[src/rtl/mini_intc_pkg.sv]
// Shared constants for the mini_intc interrupt collector.
package mini_intc_pkg;
  localparam int MINI_INTC_MAX_SRC = 16;
  localparam int MISS_CNT_W = 8;
  localparam logic [MISS_CNT_W-1:0] MISS_CNT_MAX = 8'hFF;
endpackage

[src/rtl/mini_intc_prio_enc.sv]
// Lowest-index-first priority encoder; idx is 0 when nothing is requested.
module mini_intc_prio_enc
  import mini_intc_pkg::*;
#(
  parameter int NUM_SRC = 4,
  parameter int ID_W = 2
) (
  input  logic [NUM_SRC-1:0] req,
  output logic               any,
  output logic [ID_W-1:0]    idx
);
  always_comb begin
    any = |req;
    idx = '0;
    for (int i = NUM_SRC - 1; i >= 0; i--) begin
      if (req[i]) idx = ID_W'(i);
    end
  end
endmodule

[src/rtl/mini_intc.sv]
// Interrupt collector: sticky pending, mask, overflow, valid/ack presentation.
// Optional per-source miss counters enabled by MINI_INTC_MISS_COUNT_EN.
module mini_intc
  import mini_intc_pkg::*;
#(
  parameter int NUM_SRC = 4,
  parameter int ID_W = 2
) (
  input  logic                   clk,
  input  logic                   rst,
  input  logic [NUM_SRC-1:0]     src_pulse,
  input  logic                   mask_we,
  input  logic [NUM_SRC-1:0]     mask_wdata,
  input  logic                   ovf_clr,
  output logic                   irq_valid,
  output logic [ID_W-1:0]        irq_id,
  input  logic                   irq_ack,
  output logic [NUM_SRC-1:0]     pending,
  output logic [NUM_SRC-1:0]     mask,
  output logic [NUM_SRC-1:0]     overflow,
  output logic [8*NUM_SRC-1:0]   miss_count
);
  logic [NUM_SRC-1:0] pending_q, pending_d;
  logic [NUM_SRC-1:0] mask_q, mask_d;
  logic [NUM_SRC-1:0] overflow_q, overflow_d;
  logic [NUM_SRC-1:0] acc_vec;
  logic [NUM_SRC-1:0] ovf_ev;
  logic               accept;

  mini_intc_prio_enc #(
    .NUM_SRC (NUM_SRC),
    .ID_W    (ID_W)
  ) u_enc (
    .req (pending_q & ~mask_q),
    .any (irq_valid),
    .idx (irq_id)
  );

  assign accept = irq_valid & irq_ack;

  always_comb begin
    acc_vec = '0;
    for (int i = 0; i < NUM_SRC; i++) begin
      acc_vec[i] = accept && (irq_id == ID_W'(i));
    end
    // a pulse coinciding with its own accept re-arms rather than overflows
    ovf_ev     = src_pulse & pending_q & ~acc_vec;
    pending_d  = (pending_q & ~acc_vec) | src_pulse;
    overflow_d = ovf_clr ? ovf_ev : (overflow_q | ovf_ev);
    mask_d     = mask_we ? mask_wdata : mask_q;
  end

  always_ff @(posedge clk) begin
    if (rst) begin
      pending_q  <= '0;
      mask_q     <= '1;
      overflow_q <= '0;
    end else begin
      pending_q  <= pending_d;
      mask_q     <= mask_d;
      overflow_q <= overflow_d;
    end
  end

  assign pending  = pending_q;
  assign mask     = mask_q;
  assign overflow = overflow_q;

`ifdef MINI_INTC_MISS_COUNT_EN
  logic [MISS_CNT_W-1:0] cnt_q [NUM_SRC];
  logic [MISS_CNT_W-1:0] cnt_d [NUM_SRC];

  always_comb begin
    for (int i = 0; i < NUM_SRC; i++) begin
      cnt_d[i] = cnt_q[i];
      if (ovf_clr) begin
        cnt_d[i] = ovf_ev[i] ? MISS_CNT_W'(1) : '0;
      end else if (ovf_ev[i] && cnt_q[i] != MISS_CNT_MAX) begin
        cnt_d[i] = cnt_q[i] + MISS_CNT_W'(1);
      end
    end
  end

  always_ff @(posedge clk) begin
    for (int i = 0; i < NUM_SRC; i++) begin
      if (rst) cnt_q[i] <= '0;
      else     cnt_q[i] <= cnt_d[i];
    end
  end

  for (genvar g = 0; g < NUM_SRC; g++) begin : g_cnt
    assign miss_count[8*g +: 8] = cnt_q[g];
  end
`else
  assign miss_count = '0;
`endif
endmodule

[config.mk]
export PLATFORM = asap7
export DESIGN_NAME = mini_intc
export DESIGN_NICKNAME = d
export VERILOG_FILES = /design/src/rtl/mini_intc_pkg.sv /design/src/rtl/mini_intc_prio_enc.sv /design/src/rtl/mini_intc.sv
export SDC_FILE = /design/constraint.sdc
export NUM_CORES = 1
export LEC_CHECK = 0
export BUFFER_PORTS_ARGS = -buffer_cell BUFx2_ASAP7_75t_R
export CAP_MARGIN = 40
export CELL_PAD_IN_SITES_DETAIL_PLACEMENT = 0
export CELL_PAD_IN_SITES_GLOBAL_PLACEMENT = 1
export CORE_MARGIN = 2
export CORE_UTILIZATION = 28
export CORNER = BC
export CTS_CLUSTER_DIAMETER = 5
export DETAILED_ROUTE_END_ITERATION = 7
export GPL_TIMING_DRIVEN = 0
export HOLD_SLACK_MARGIN = 8.0
export PLACE_DENSITY_LB_ADDON = 0.1
export SYNTH_ARGS = -nofsm -noshare
export SYNTH_HDL_FRONTEND = slang
export SYNTH_SLANG_ARGS = --single-unit
[constraint.sdc]
# times in ps, capacitances in fF
create_clock -name clk -period 320 [get_ports clk]
set_input_delay 32 -clock clk [delete_from_list [all_inputs] [get_ports clk]]
set_output_delay 32 -clock clk [all_outputs]
set_load 1 [all_outputs]
# Word level (Yosys, flattened, before mapping)
# Cells that the tools add are included.
# word_totals
inputBits	13
reg_bits	12
wordCells	26
# classes
reduce_logical	6
eq_ne	3
n_mux	5
bitwise_logic	9
# ops
operator	count
4-bit AND	4
2-bit two-way mux	4
4-bit inverter	2
4-bit OR	2
2-bit == test (second input constant)	2
1-bit logical AND	4
4-bit two-way mux	1
4-bit OR reduction	1
2-bit by 1-bit == test with 1-bit output (second input constant)	1
2-bit zero test	1
1-bit AND	1

# Longest topological paths before layout
# Gate-level depths: netlist of run 1.
# logic_depth
ltp_word	12
depth_mapped	4

# Modules after synthesis
# From an unflattened synthesis of run 1, not the netlist that was laid out.
# hier_totals
cells_unflattened	103
area_unflattened_um2	10.877
# by_module_without_submodules
module	n_inst	area_each_um2	cells_per_inst
mini_intc	1	10.323	97
mini_intc_prio_enc	1	0.554	6

# Least setup slack after synthesis of run 1
# Ideal clock, no wire load.
# synth_timing
path_type	reg2out
start	reg pending_q[2] (netlist: pending[2])
end	out irq_valid
t_arrival_ps	99.2
stages_incl_launch_ff	5
n_path_buf	0
t_required_ps	288.0
slack_ps	188.8
path_cell_list	DFFHQNx1 INVx2 AND2x2 AO21x1 OR2x2
# synth_between
elab_chain_len	2
# synth_lines
element	line_no	text
start, declared	mini_intc.sv:23	logic [NUM_SRC-1:0] pending_q, pending_d;
start signal, assigned	mini_intc.sv:59	pending_q <= pending_d;
4-bit AND	mini_intc.sv:34	.req (pending_q & ~mask_q),
4-bit OR reduction	mini_intc_prio_enc.sv:13	any = |req;
end, declared	mini_intc.sv:15	output logic irq_valid,
# Every way passes these cells.

# Final worst setup path of run 1
# Ends and elaborated chain as after synthesis.

==> results.json, run 1 <==
{
  "cts.sink_count": 12,
  "path_class": "flop to output pin",
  "dp_hpwl_microns": 262.6,
  "max-vdd-ir-drop_mv": 2.266,
  "crit_slowest_cell": "DFFHQNx1",
  "clk-insertion-delay-late_ps": 30,
  "tightest_slew_ps": 51.13,
  "antenna_left": 0,
  "via_per_inst": 4.066,
  "wl_microns": 286,
  "grt_pass1_vias": 835,
  "drive_above_1_share_pct": 49.11,
  "tritoncts.num_buffers": 3,
  "rsz0062_at_grt": "false",
  "min_period_ps": 181.2,
  "cts_tree": "built",
  "wl_m2_microns": 106,
  "gp_congestion": 0.5053,
  "path_max_fanout": 3,
  "die_y_microns": 10.27,
  "dieWidth_microns": 10.27,
  "cp-startpoint": "pending[2]$_SDFF_PP0_",
  "postCtsHoldBufs": 0,
  "setup_viol": 0,
  "reg2reg_from": "mask[0]$_SDFFE_PP1P_",
  "crit_chain": "INVx2, AND2x2, AO21x1, OR2x2, BUFx2",
  "p_sw_share_pct": 29.01,
  "min_from": "src_pulse[2]",
  "clockRootBuffer": "BUFx2",
  "cp.depth": 5,
  "wl_m3_microns": 111,
  "yosysWarnings": 1,
  "p_leak_uw": 0.009368,
  "hold_path.class": "input port to flop",
  "synth_cell_types": 22,
  "p_per_area_nw_per_um2": 9072,
  "power_frac_comb_pct": 27.7,
  "syn2layout_area_growth_pct": 44.90,
  "diodes": 0,
  "pwr-share-clk_pct": 27.5,
  "fmax_mhz": 5519,
  "fin_crit_sh_pct": 56.62,
  "gr-total-overflow": 0,
  "wl_m4_microns": 44,
  "dr.first_iter.drc_count": 15,
  "synthesis.area_sq_um": 11.01,
  "tns_ps": 0,
  "avgSynthCellArea_sq_um": 0.1029,
  "ys_seq_area_share_pct": 31.79,
  "via_count": 866,
  "cts_resized": 0,
  "clkTransAtPathRegs_ps": 18,
  "fp-row-count": 22,
  "routedWlPerCell_microns": 1.343,
  "fin_area_sq_um": 15.95,
  "rrSetupSlack_ps": 189,
  "intPower_uw": 102.7,
  "track_usage_pct": 3.344,
  "relSlewSlack_pct": 84.02,
  "path_buf_inv": 2,
  "synthCells": 107,
  "ff2ff_path_depth": 4,
  "cts_max_path_buffers": 2,
  "reg2reg_to": "overflow[1]$_SDFF_PP0_",
  "cts_setup_buffers": 0,
  "pwr-share-seq_pct": 44.7,
  "io_pins": 60,
  "placed_cell_area_sq_um": 15.62,
  "cp-start-kind": "flop",
  "crit_family": "flip-flops",
  "critPathMaxStageDelay_ps": 45,
  "drc": 0,
  "grt_max_degree": 11,
  "critPathCapture": "irq_valid",
  "core-area_sq_um": 36.89,
  "grt_pass1_wl_microns": 447,
  "fillers": 237,
  "initial_utilization_pct": 29.84,
  "status": "finished, final reports clean",
  "final_nets": 183,
  "dieArea_sq_um": 105.5,
  "finalHoldViolCount": 0,
  "required_ps": 288,
  "io_buffers": 27,
  "drv_cap": 0,
  "synthDominantCellAreaShare_pct": 31.79,
  "slew_viol_final": 0,
  "skew_ps": 1.159,
  "ys_ff_latch": 12,
  "arrival_ps": 149,
  "synthTopCellsByArea": "DFFHQNx1, BUFx2, INVx1, OR2x2, OR3x1",
  "h-tree-depth": 1,
  "switching_power_uw": 41.98,
  "end_kind": "output pin",
  "p_total_uw": 144.7,
  "first_pass_iters": 2,
  "yosys.area.top_type": "DFFHQNx1"
}
==> registers in the layout, summed over array words and instances, names as in the netlist <==
| signal | flops |
|---|---|
| mask | 4 |
| overflow | 4 |
| pending | 4 |
==> cells in the final DEF, fill, tap and decap left out <==
master / n
INVx1: 15
AO22x1: 1
INVx2: 3
OA211x2: 1
NAND2x1: 4
AOI22x1: 1
OAI21x1: 2
NOR2x1: 2
AOI21x1: 2
AO21x1: 4
AND2x2: 4
AO32x1: 1
BUFx2: 63
INVx5: 1
OAI22x1: 2
OA21x2: 3
TIELOx1: 32
DFFHQNx1: 12
BUFx4f: 1
OR3x1: 6
OR2x2: 7
AND3x1: 1
AND4x1: 1
==> cells by family (layout without fill, tap and decap cells) <==
group                  count (synthesis)  after routing  share of synthesized area, %
AOI/OAI and AO/OA                     17             17                         17.48
buffers and inverters                 52             83                         30.33
other                                  1             32                        0.3974
DFF                                   12             12                         31.79
and+or+nand+nor                       25             25                         20.00
==> worst register-to-register path, stage delays in order, from the launching register on <==
cell and delay (ps):
DFFHQNx1 58, INVx5 8, OA211x2 24, OR3x1 23, AOI21x1 8
==> power by group through the flow <==
| stage | Combinational (uW) | Clock [uW] | Sequential [uW] |
|---|---|---|---|
| 6_report | 40.1 | 39.8 | 64.7 |
| 5_1_grt | 43.3 | 42.4 | 64.9 |
| 4_1_cts | 40.0 | 40.3 | 64.7 |
| 3_5_place_dp | 39.9 | 0 | 66.6 |
| 3_3_place_gp | 39.8 | 0 | 66.6 |
| 2_1_floorplan | 28.5 | 0 | 66.2 |
==> worst min path at each step <==
stage                                  end  slack [ps]  depth (start not counted)
floorplan            pending[2]$_SDFF_PP0_          35                          2
global placement    overflow[2]$_SDFF_PP0_          43                          2
detailed placement  overflow[2]$_SDFF_PP0_          43                          2
CTS                  pending[2]$_SDFF_PP0_          13                          3
global route         pending[3]$_SDFF_PP0_          13                          3
finish               pending[2]$_SDFF_PP0_          13                          3
==> per-stage QoR <==
stage	std cells	setup WS (ps)	utilization [%]	hold WS, ps
6_report	213	138.8	43.24	13.31
5_1_grt	213	132.7	43.24	12.90
4_1_cts	213	137.2	43.24	13.01
3_5_place_dp	209	173.1	42.33	42.94
3_3_place_gp	209	173.5	42.33	42.75
2_1_floorplan	138	188.8	-	34.68
==> metal layers <==
metal | share of wire, % | global-route usage (%) | up-vias
M1 | - | - | 392
M2 | 37 | 6.001 | 370
M3 | 39 | 5.481 | 72
M4 | 15 | 3.603 | 32
M5 | 8.0 | 1.641 | 0
M6 | 0 | 0 | 0
M7 | 0 | 0 | -
==> synth_stat cells, drive strengths merged <==
cell,n
AO21,4
INV,19
OAI22,2
AOI22,1
NOR2,2
OR3,6
AND2,4
OA211,1
NAND2,4
AO22,1
TIELO,1
AOI21,2
DFFHQN,12
BUF,33
AND4,1
AND3,1
OA21,3
AO32,1
OR2,7
OAI21,2
==> cell type report <==
type,count,area (sq um),share of cell area [%]
multi-input combinational,42,4.126,25.87
sequential,12,3.499,21.94
buffer,33,2.406,15.08
timing repair buffer,27,1.968,12.34
tie,32,1.400,8.775
tap,44,1.283,8.044
inverter,19,0.9331,5.850
clock buffer,4,0.3353,2.102
(Power assumes the default switching activity.)
==> run 2: changes to the inputs <==
clock period = 190 ps   (was 320 ps; I/O delays follow)
==> results.json, run 2 (synthesized netlist as in run 1, its figures left out) <==
{
  "hold_path.class": "input port to flop",
  "path_max_fanout": 3,
  "fp-row-count": 22,
  "cts_setup_buffers": 0,
  "cp-startpoint": "pending[2]$_SDFF_PP0_",
  "gr-total-overflow": 0,
  "grt_pass1_vias": 854,
  "pwr-share-clk_pct": 27.3,
  "clkTransAtPathRegs_ps": 18,
  "dieArea_sq_um": 105.5,
  "tns_ps": 0,
  "first_pass_iters": 2,
  "gp_congestion": 0.5053,
  "power_frac_comb_pct": 28.3,
  "final_common_cell": "BUFx2",
  "clockRootBuffer": "BUFx2",
  "finalNonFillerCells": 217,
  "syn2layout_area_growth_pct": 47.55,
  "required_ps": 171,
  "h-tree-depth": 1,
  "die_y_microns": 10.27,
  "min_period_ps": 168.2,
  "pwr-share-seq_pct": 44.4,
  "status": "finished, final reports clean",
  "fmax_mhz": 5945,
  "hold_end": "overflow[3]$_SDFF_PP0_",
  "cts_tree": "built",
  "io_buffers": 27,
  "placedCellCount": 209,
  "cts.sink_count": 12,
  "setup_viol": 0,
  "arrival_ps": 149,
  "diodes": 0,
  "crit_chain": "INVx2, AND2x2, AO21x1, OR2x2, BUFx2",
  "fillers": 231,
  "dieWidth_microns": 10.27,
  "cp-start-kind": "flop",
  "switching_power_uw": 71.15,
  "finalHoldViolCount": 0,
  "ff2ff_path_depth": 4,
  "final_nets": 187,
  "dr.first_iter.drc_count": 15,
  "drive_above_1_share_pct": 50.29,
  "tritoncts.num_buffers": 3,
  "grt_pass1_wl_microns": 455,
  "drc": 0,
  "layout_common_cells": "BUFx2, TIELOx1, INVx1, DFFHQNx1, OR2x2",
  "skew_ps": 1.159,
  "fin_ws_ps": 21.80,
  "p_sw_share_pct": 28.98,
  "wl_microns": 291,
  "initial_utilization_pct": 29.84,
  "antenna_left": 0,
  "via_per_inst": 4.074,
  "io_pins": 60,
  "pre_cts_slack_ps": 56.07,
  "routedWlPerCell_microns": 1.341,
  "path_class": "flop to output pin",
  "critPathMaxStageDelay_ps": 45,
  "cts_resized": 0,
  "reg2reg_to": "overflow[1]$_SDFF_PP0_",
  "end_kind": "output pin",
  "grt_max_degree": 11,
  "min_from": "rst",
  "drv_cap": 0,
  "p_per_area_nw_per_um2": 15120,
  "tightest_slew_ps": 51.13,
  "dp_hpwl_microns": 262.6,
  "track_usage_pct": 3.402,
  "hold_depth": 3,
  "rsz0062_at_grt": "false",
  "rrSetupSlack_ps": 59,
  "clk-insertion-delay-late_ps": 30,
  "via_count": 884,
  "intPower_uw": 174.3,
  "reg2reg_from": "mask[0]$_SDFFE_PP1P_",
  "core-area_sq_um": 36.89,
  "fin_crit_sh_pct": 88.52,
  "p_leak_uw": 0.009542,
  "cts_max_path_buffers": 2,
  "relSlewSlack_pct": 84.02,
  "crit_slowest_cell": "DFFHQNx1",
  "postCtsHoldBufs": 4,
  "slew_viol_final": 0,
  "max-vdd-ir-drop_mv": 3.834
}
==> run 2: final cells by class <==
class / instances / area, sq um / share of cell area (%)
clock buffers: 4 / 0.3353 / 2.065
plain buffers: 33 / 2.406 / 14.81
well taps: 44 / 1.283 / 7.899
tie cells: 32 / 1.400 / 8.618
repair buffers: 31 / 2.260 / 13.91
inverters: 19 / 0.9331 / 5.745
multi-input cells: 42 / 4.126 / 25.40
flip-flops and latches: 12 / 3.499 / 21.54
==> run 2: worst max-delay path by stage <==
stage / endpoint / slack, ps
floorplan: overflow[1]$_SDFF_PP0_ / 61
global placement: irq_valid / 56
detailed placement: irq_valid / 56
CTS: irq_valid / 20
global route: irq_valid / 16
finish: irq_valid / 22
==> run 2: stage by stage <==
| step | hold WS (ps) | util (%) | total power (uW) | area [sq um] |
|---|---|---|---|---|
| after detailed placement | 34.84 | 42.33 | 179.5 | 15.62 |
| after floorplan | 21.68 | - | 159.4 | 12.36 |
| after CTS | 9.527 | 44.03 | 246.1 | 16.24 |
| final | 9.469 | 44.03 | 245.5 | 16.24 |
| after global placement | 35.11 | 42.33 | 179.1 | 15.62 |
| after global routing | 9.282 | 44.03 | 255.4 | 16.24 |
==> run 2: worst max-delay path, delay by kind of cell (launching register included) <==
kind / cells / cell delay [ps]
AOI/OAI and AO/OA: 1 / 17
DFF: 1 / 45
and+or+nand+nor: 2 / 33
buffers and inverters: 2 / 23
==> run 2: power groups by stage <==
stage	registers [uW]	logic [uW]	clock network, uW
6_report	109	69.4	67.1
5_1_grt	109	74.8	71.4
4_1_cts	109	69.2	67.9
3_5_place_dp	112	67.2	0
3_3_place_gp	112	67.0	0
2_1_floorplan	111	48.0	0
==> run 2: layer usage <==
layer	vias to the layer above	track usage, %	wire [microns]
M5	0	1.641	23
M3	72	5.652	115
M1	400	-	-
M2	380	6.163	107
M4	32	3.529	43
M7	-	0	0
M6	0	0	0
==> run 3: changes to the inputs <==
ABC_AREA = 1   (was default)
CELL_PAD_IN_SITES_DETAIL_PLACEMENT = 1   (was 0)
CELL_PAD_IN_SITES_GLOBAL_PLACEMENT = 2   (was 1)
CORE_UTILIZATION = 24   (was 28)
==> results.json, run 3 <==
{
  "dieArea_sq_um": 124.6,
  "syn2layout_area_growth_pct": 48.28,
  "synth_most_common_cell": "BUFx2",
  "drc": 0,
  "cp-start-kind": "flop",
  "skew_ps": 1.616,
  "p_per_area_nw_per_um2": 13330,
  "gr-total-overflow": 0,
  "fin_crit_sh_pct": 91.89,
  "synthesis.area_sq_um": 12.32,
  "io_pins": 60,
  "crit_chain": "INVx4, NAND2x2, NAND2x2, INVx1, NAND2x1, BUFx2",
  "synthTopCellsByArea": "DFFHQNx1, BUFx2, AOI21x1, OAI21x1, NAND2x2",
  "clockRootBuffer": "BUFx2",
  "via_count": 978,
  "diodes": 0,
  "grt_pass1_wl_microns": 489,
  "pwr-share-seq_pct": 44.8,
  "critPathMaxStageDelay_ps": 54,
  "hold_path.class": "input port to flop",
  "initial_utilization_pct": 25.80,
  "clkTransAtPathRegs_ps": 15,
  "ys_seq_area_share_pct": 28.40,
  "finalNonFillerCells": 236,
  "fmax_mhz": 5728,
  "max-vdd-ir-drop_mv": 2.372,
  "rsz0062_at_grt": "false",
  "reg2reg_to": "pending[3]$_SDFF_PP0_",
  "wl_m4_microns": 43,
  "die_y_microns": 11.16,
  "drv_cap": 0,
  "dr.first_iter.drc_count": 4,
  "yosys.area.top_type": "DFFHQNx1",
  "cts_tree": "built",
  "reg2reg_from": "pending[3]$_SDFF_PP0_",
  "cts_max_path_buffers": 2,
  "slew_viol_final": 0,
  "placedCellCount": 218,
  "ys_ff_latch": 12,
  "drive_above_1_share_pct": 52.69,
  "min_period_ps": 174.6,
  "dieWidth_microns": 11.16,
  "cts.sink_count": 12,
  "synthDominantCellAreaShare_pct": 28.40,
  "ff2ff_path_depth": 7,
  "hold_depth": 3,
  "switching_power_uw": 79.02,
  "routedWlPerCell_microns": 1.331,
  "antenna_left": 0,
  "arrival_ps": 156,
  "tritoncts.num_buffers": 3,
  "wl_m3_microns": 144,
  "final_common_cell": "BUFx2",
  "crit_path_frequent_cell": "NAND2x2",
  "status": "finished, final reports clean",
  "pre_cts_slack_ps": 48.66,
  "p_sw_share_pct": 32.46,
  "path_max_fanout": 3,
  "wl_microns": 314,
  "core-area_sq_um": 47.75,
  "required_ps": 171,
  "io_buffers": 25,
  "wl_m2_microns": 99,
  "final_nets": 201,
  "finalHoldViolCount": 0,
  "rrSetupSlack_ps": 41,
  "dp_hpwl_microns": 293.7,
  "track_usage_pct": 3.149,
  "min_from": "ovf_clr",
  "fp-row-count": 25,
  "grt_max_degree": 10,
  "path_class": "flop to output pin",
  "end_kind": "output pin",
  "avgSynthCellArea_sq_um": 0.1100,
  "intPower_uw": 164.4,
  "synth_cell_types": 20,
  "fin_ws_ps": 15.41,
  "crit_slowest_cell": "DFFHQNx1",
  "p_leak_uw": 0.01018,
  "hold_end": "overflow[0]$_SDFF_PP0_",
  "layout_common_cells": "BUFx2, TIELOx1, INVx1, DFFHQNx1, AOI21x1",
  "grt_pass1_vias": 994,
  "synthFlopType": "DFFHQNx1",
  "netlist_top_cells_count": "BUFx2, DFFHQNx1, INVx1, AOI21x1, OAI21x1",
  "power_frac_comb_pct": 34.4,
  "pwr-share-clk_pct": 20.8,
  "setup_viol": 0,
  "synth-async-reset-ratio_pct": 0,
  "yosysWarnings": 1,
  "tns_ps": 0,
  "synthCells": 112,
  "tightest_slew_ps": 43.05,
  "clk-insertion-delay-late_ps": 29,
  "whs_ps": 11.92,
  "via_per_inst": 4.144,
  "first_pass_iters": 2,
  "h-tree-depth": 1,
  "p_total_uw": 243.4,
  "relSlewSlack_pct": 86.55,
  "gp_congestion": 0.5046
}
[run 3: cell types whose count changed after synthesis, sizes merged, moves of 2 or more]
cell,previous run,this run
OR3,6,0
OAI22,2,0
NOR2,2,7
OR2,7,0
AO21,4,1
NAND2,4,10
BUF,33,35
OAI21,2,9
AOI21,2,10
[run 3: critical path, delay by kind of cell (launching register included)]
family        cells  cell delay (ps)
buf+inv           3               38
flops             1               54
simple gates      3               33
[run 3: power by group through the flow]
stage	Sequential (uW)	Combinational, uW	Clock, uW
2_1_floorplan	112	57.3	0
3_3_place_gp	112	75.8	0
3_5_place_dp	112	76.3	0
4_1_cts	109	83.7	53.1
5_1_grt	109	90.1	55.3
6_report	109	83.8	50.6
[run 3: area by class of cell]
cell class,instances,area (sq um)
plain buffers,35,2.566
clock buffers,3,0.2187
fillers,346,29.48
inverters,18,0.9623
multi-input cells,46,5.249
flip-flops and latches,12,3.499
well taps,50,1.458
tie cells,32,1.400
repair buffers,40,2.916
[run 3: layer usage]
layer  track usage (%)  vias up  share of wire (%)
M4               3.030       34                 14
M7                   0        -                  0
M1                   -      424                  -
M5               1.226        0                8.3
M2               4.794      450                 32
M3               6.403       70                 46
M6                   0        0                  0
[run 3: cells by family after synthesis]
family                 count (synthesis)  share of synthesized area (%)
buffers and inverters                 53                          28.64
AOI/OAI and AO/OA                     25                          23.20
and+or+nand+nor                       21                          19.41
DFF                                   12                          28.40
other                                  1                         0.3550
[run 3: what timing repair did]
action                    in CTS  in global routing
hold buffers                  15                  0
hold endpoints to repair      10                  0
gates resized for setup        0                  0
setup buffers                  0                  0
[run 3: worst max path at each step]
| stage | start | end | slack [ps] | cells after the start |
|---|---|---|---|---|
| global route | pending[3]$_SDFF_PP0_ | irq_valid | 8 | 6 |
| CTS | pending[3]$_SDFF_PP0_ | irq_valid | 13 | 6 |
| detailed placement | pending[3]$_SDFF_PP0_ | irq_valid | 49 | 6 |
| global placement | pending[3]$_SDFF_PP0_ | irq_valid | 49 | 6 |
| floorplan | pending[3]$_SDFF_PP0_ | overflow[3]$_SDFF_PP0_ | 56 | 6 |
| finish | pending[3]$_SDFF_PP0_ | irq_valid | 15 | 6 |
[run 3: per-stage QoR]
stage | instance area (sq um) | util, %
final | 18.27 | 38.26
after global routing | 18.27 | 38.26
after CTS | 18.27 | 38.26
after detailed placement | 16.96 | 35.51
after global placement | 16.96 | 35.51
after floorplan | 13.68 | -
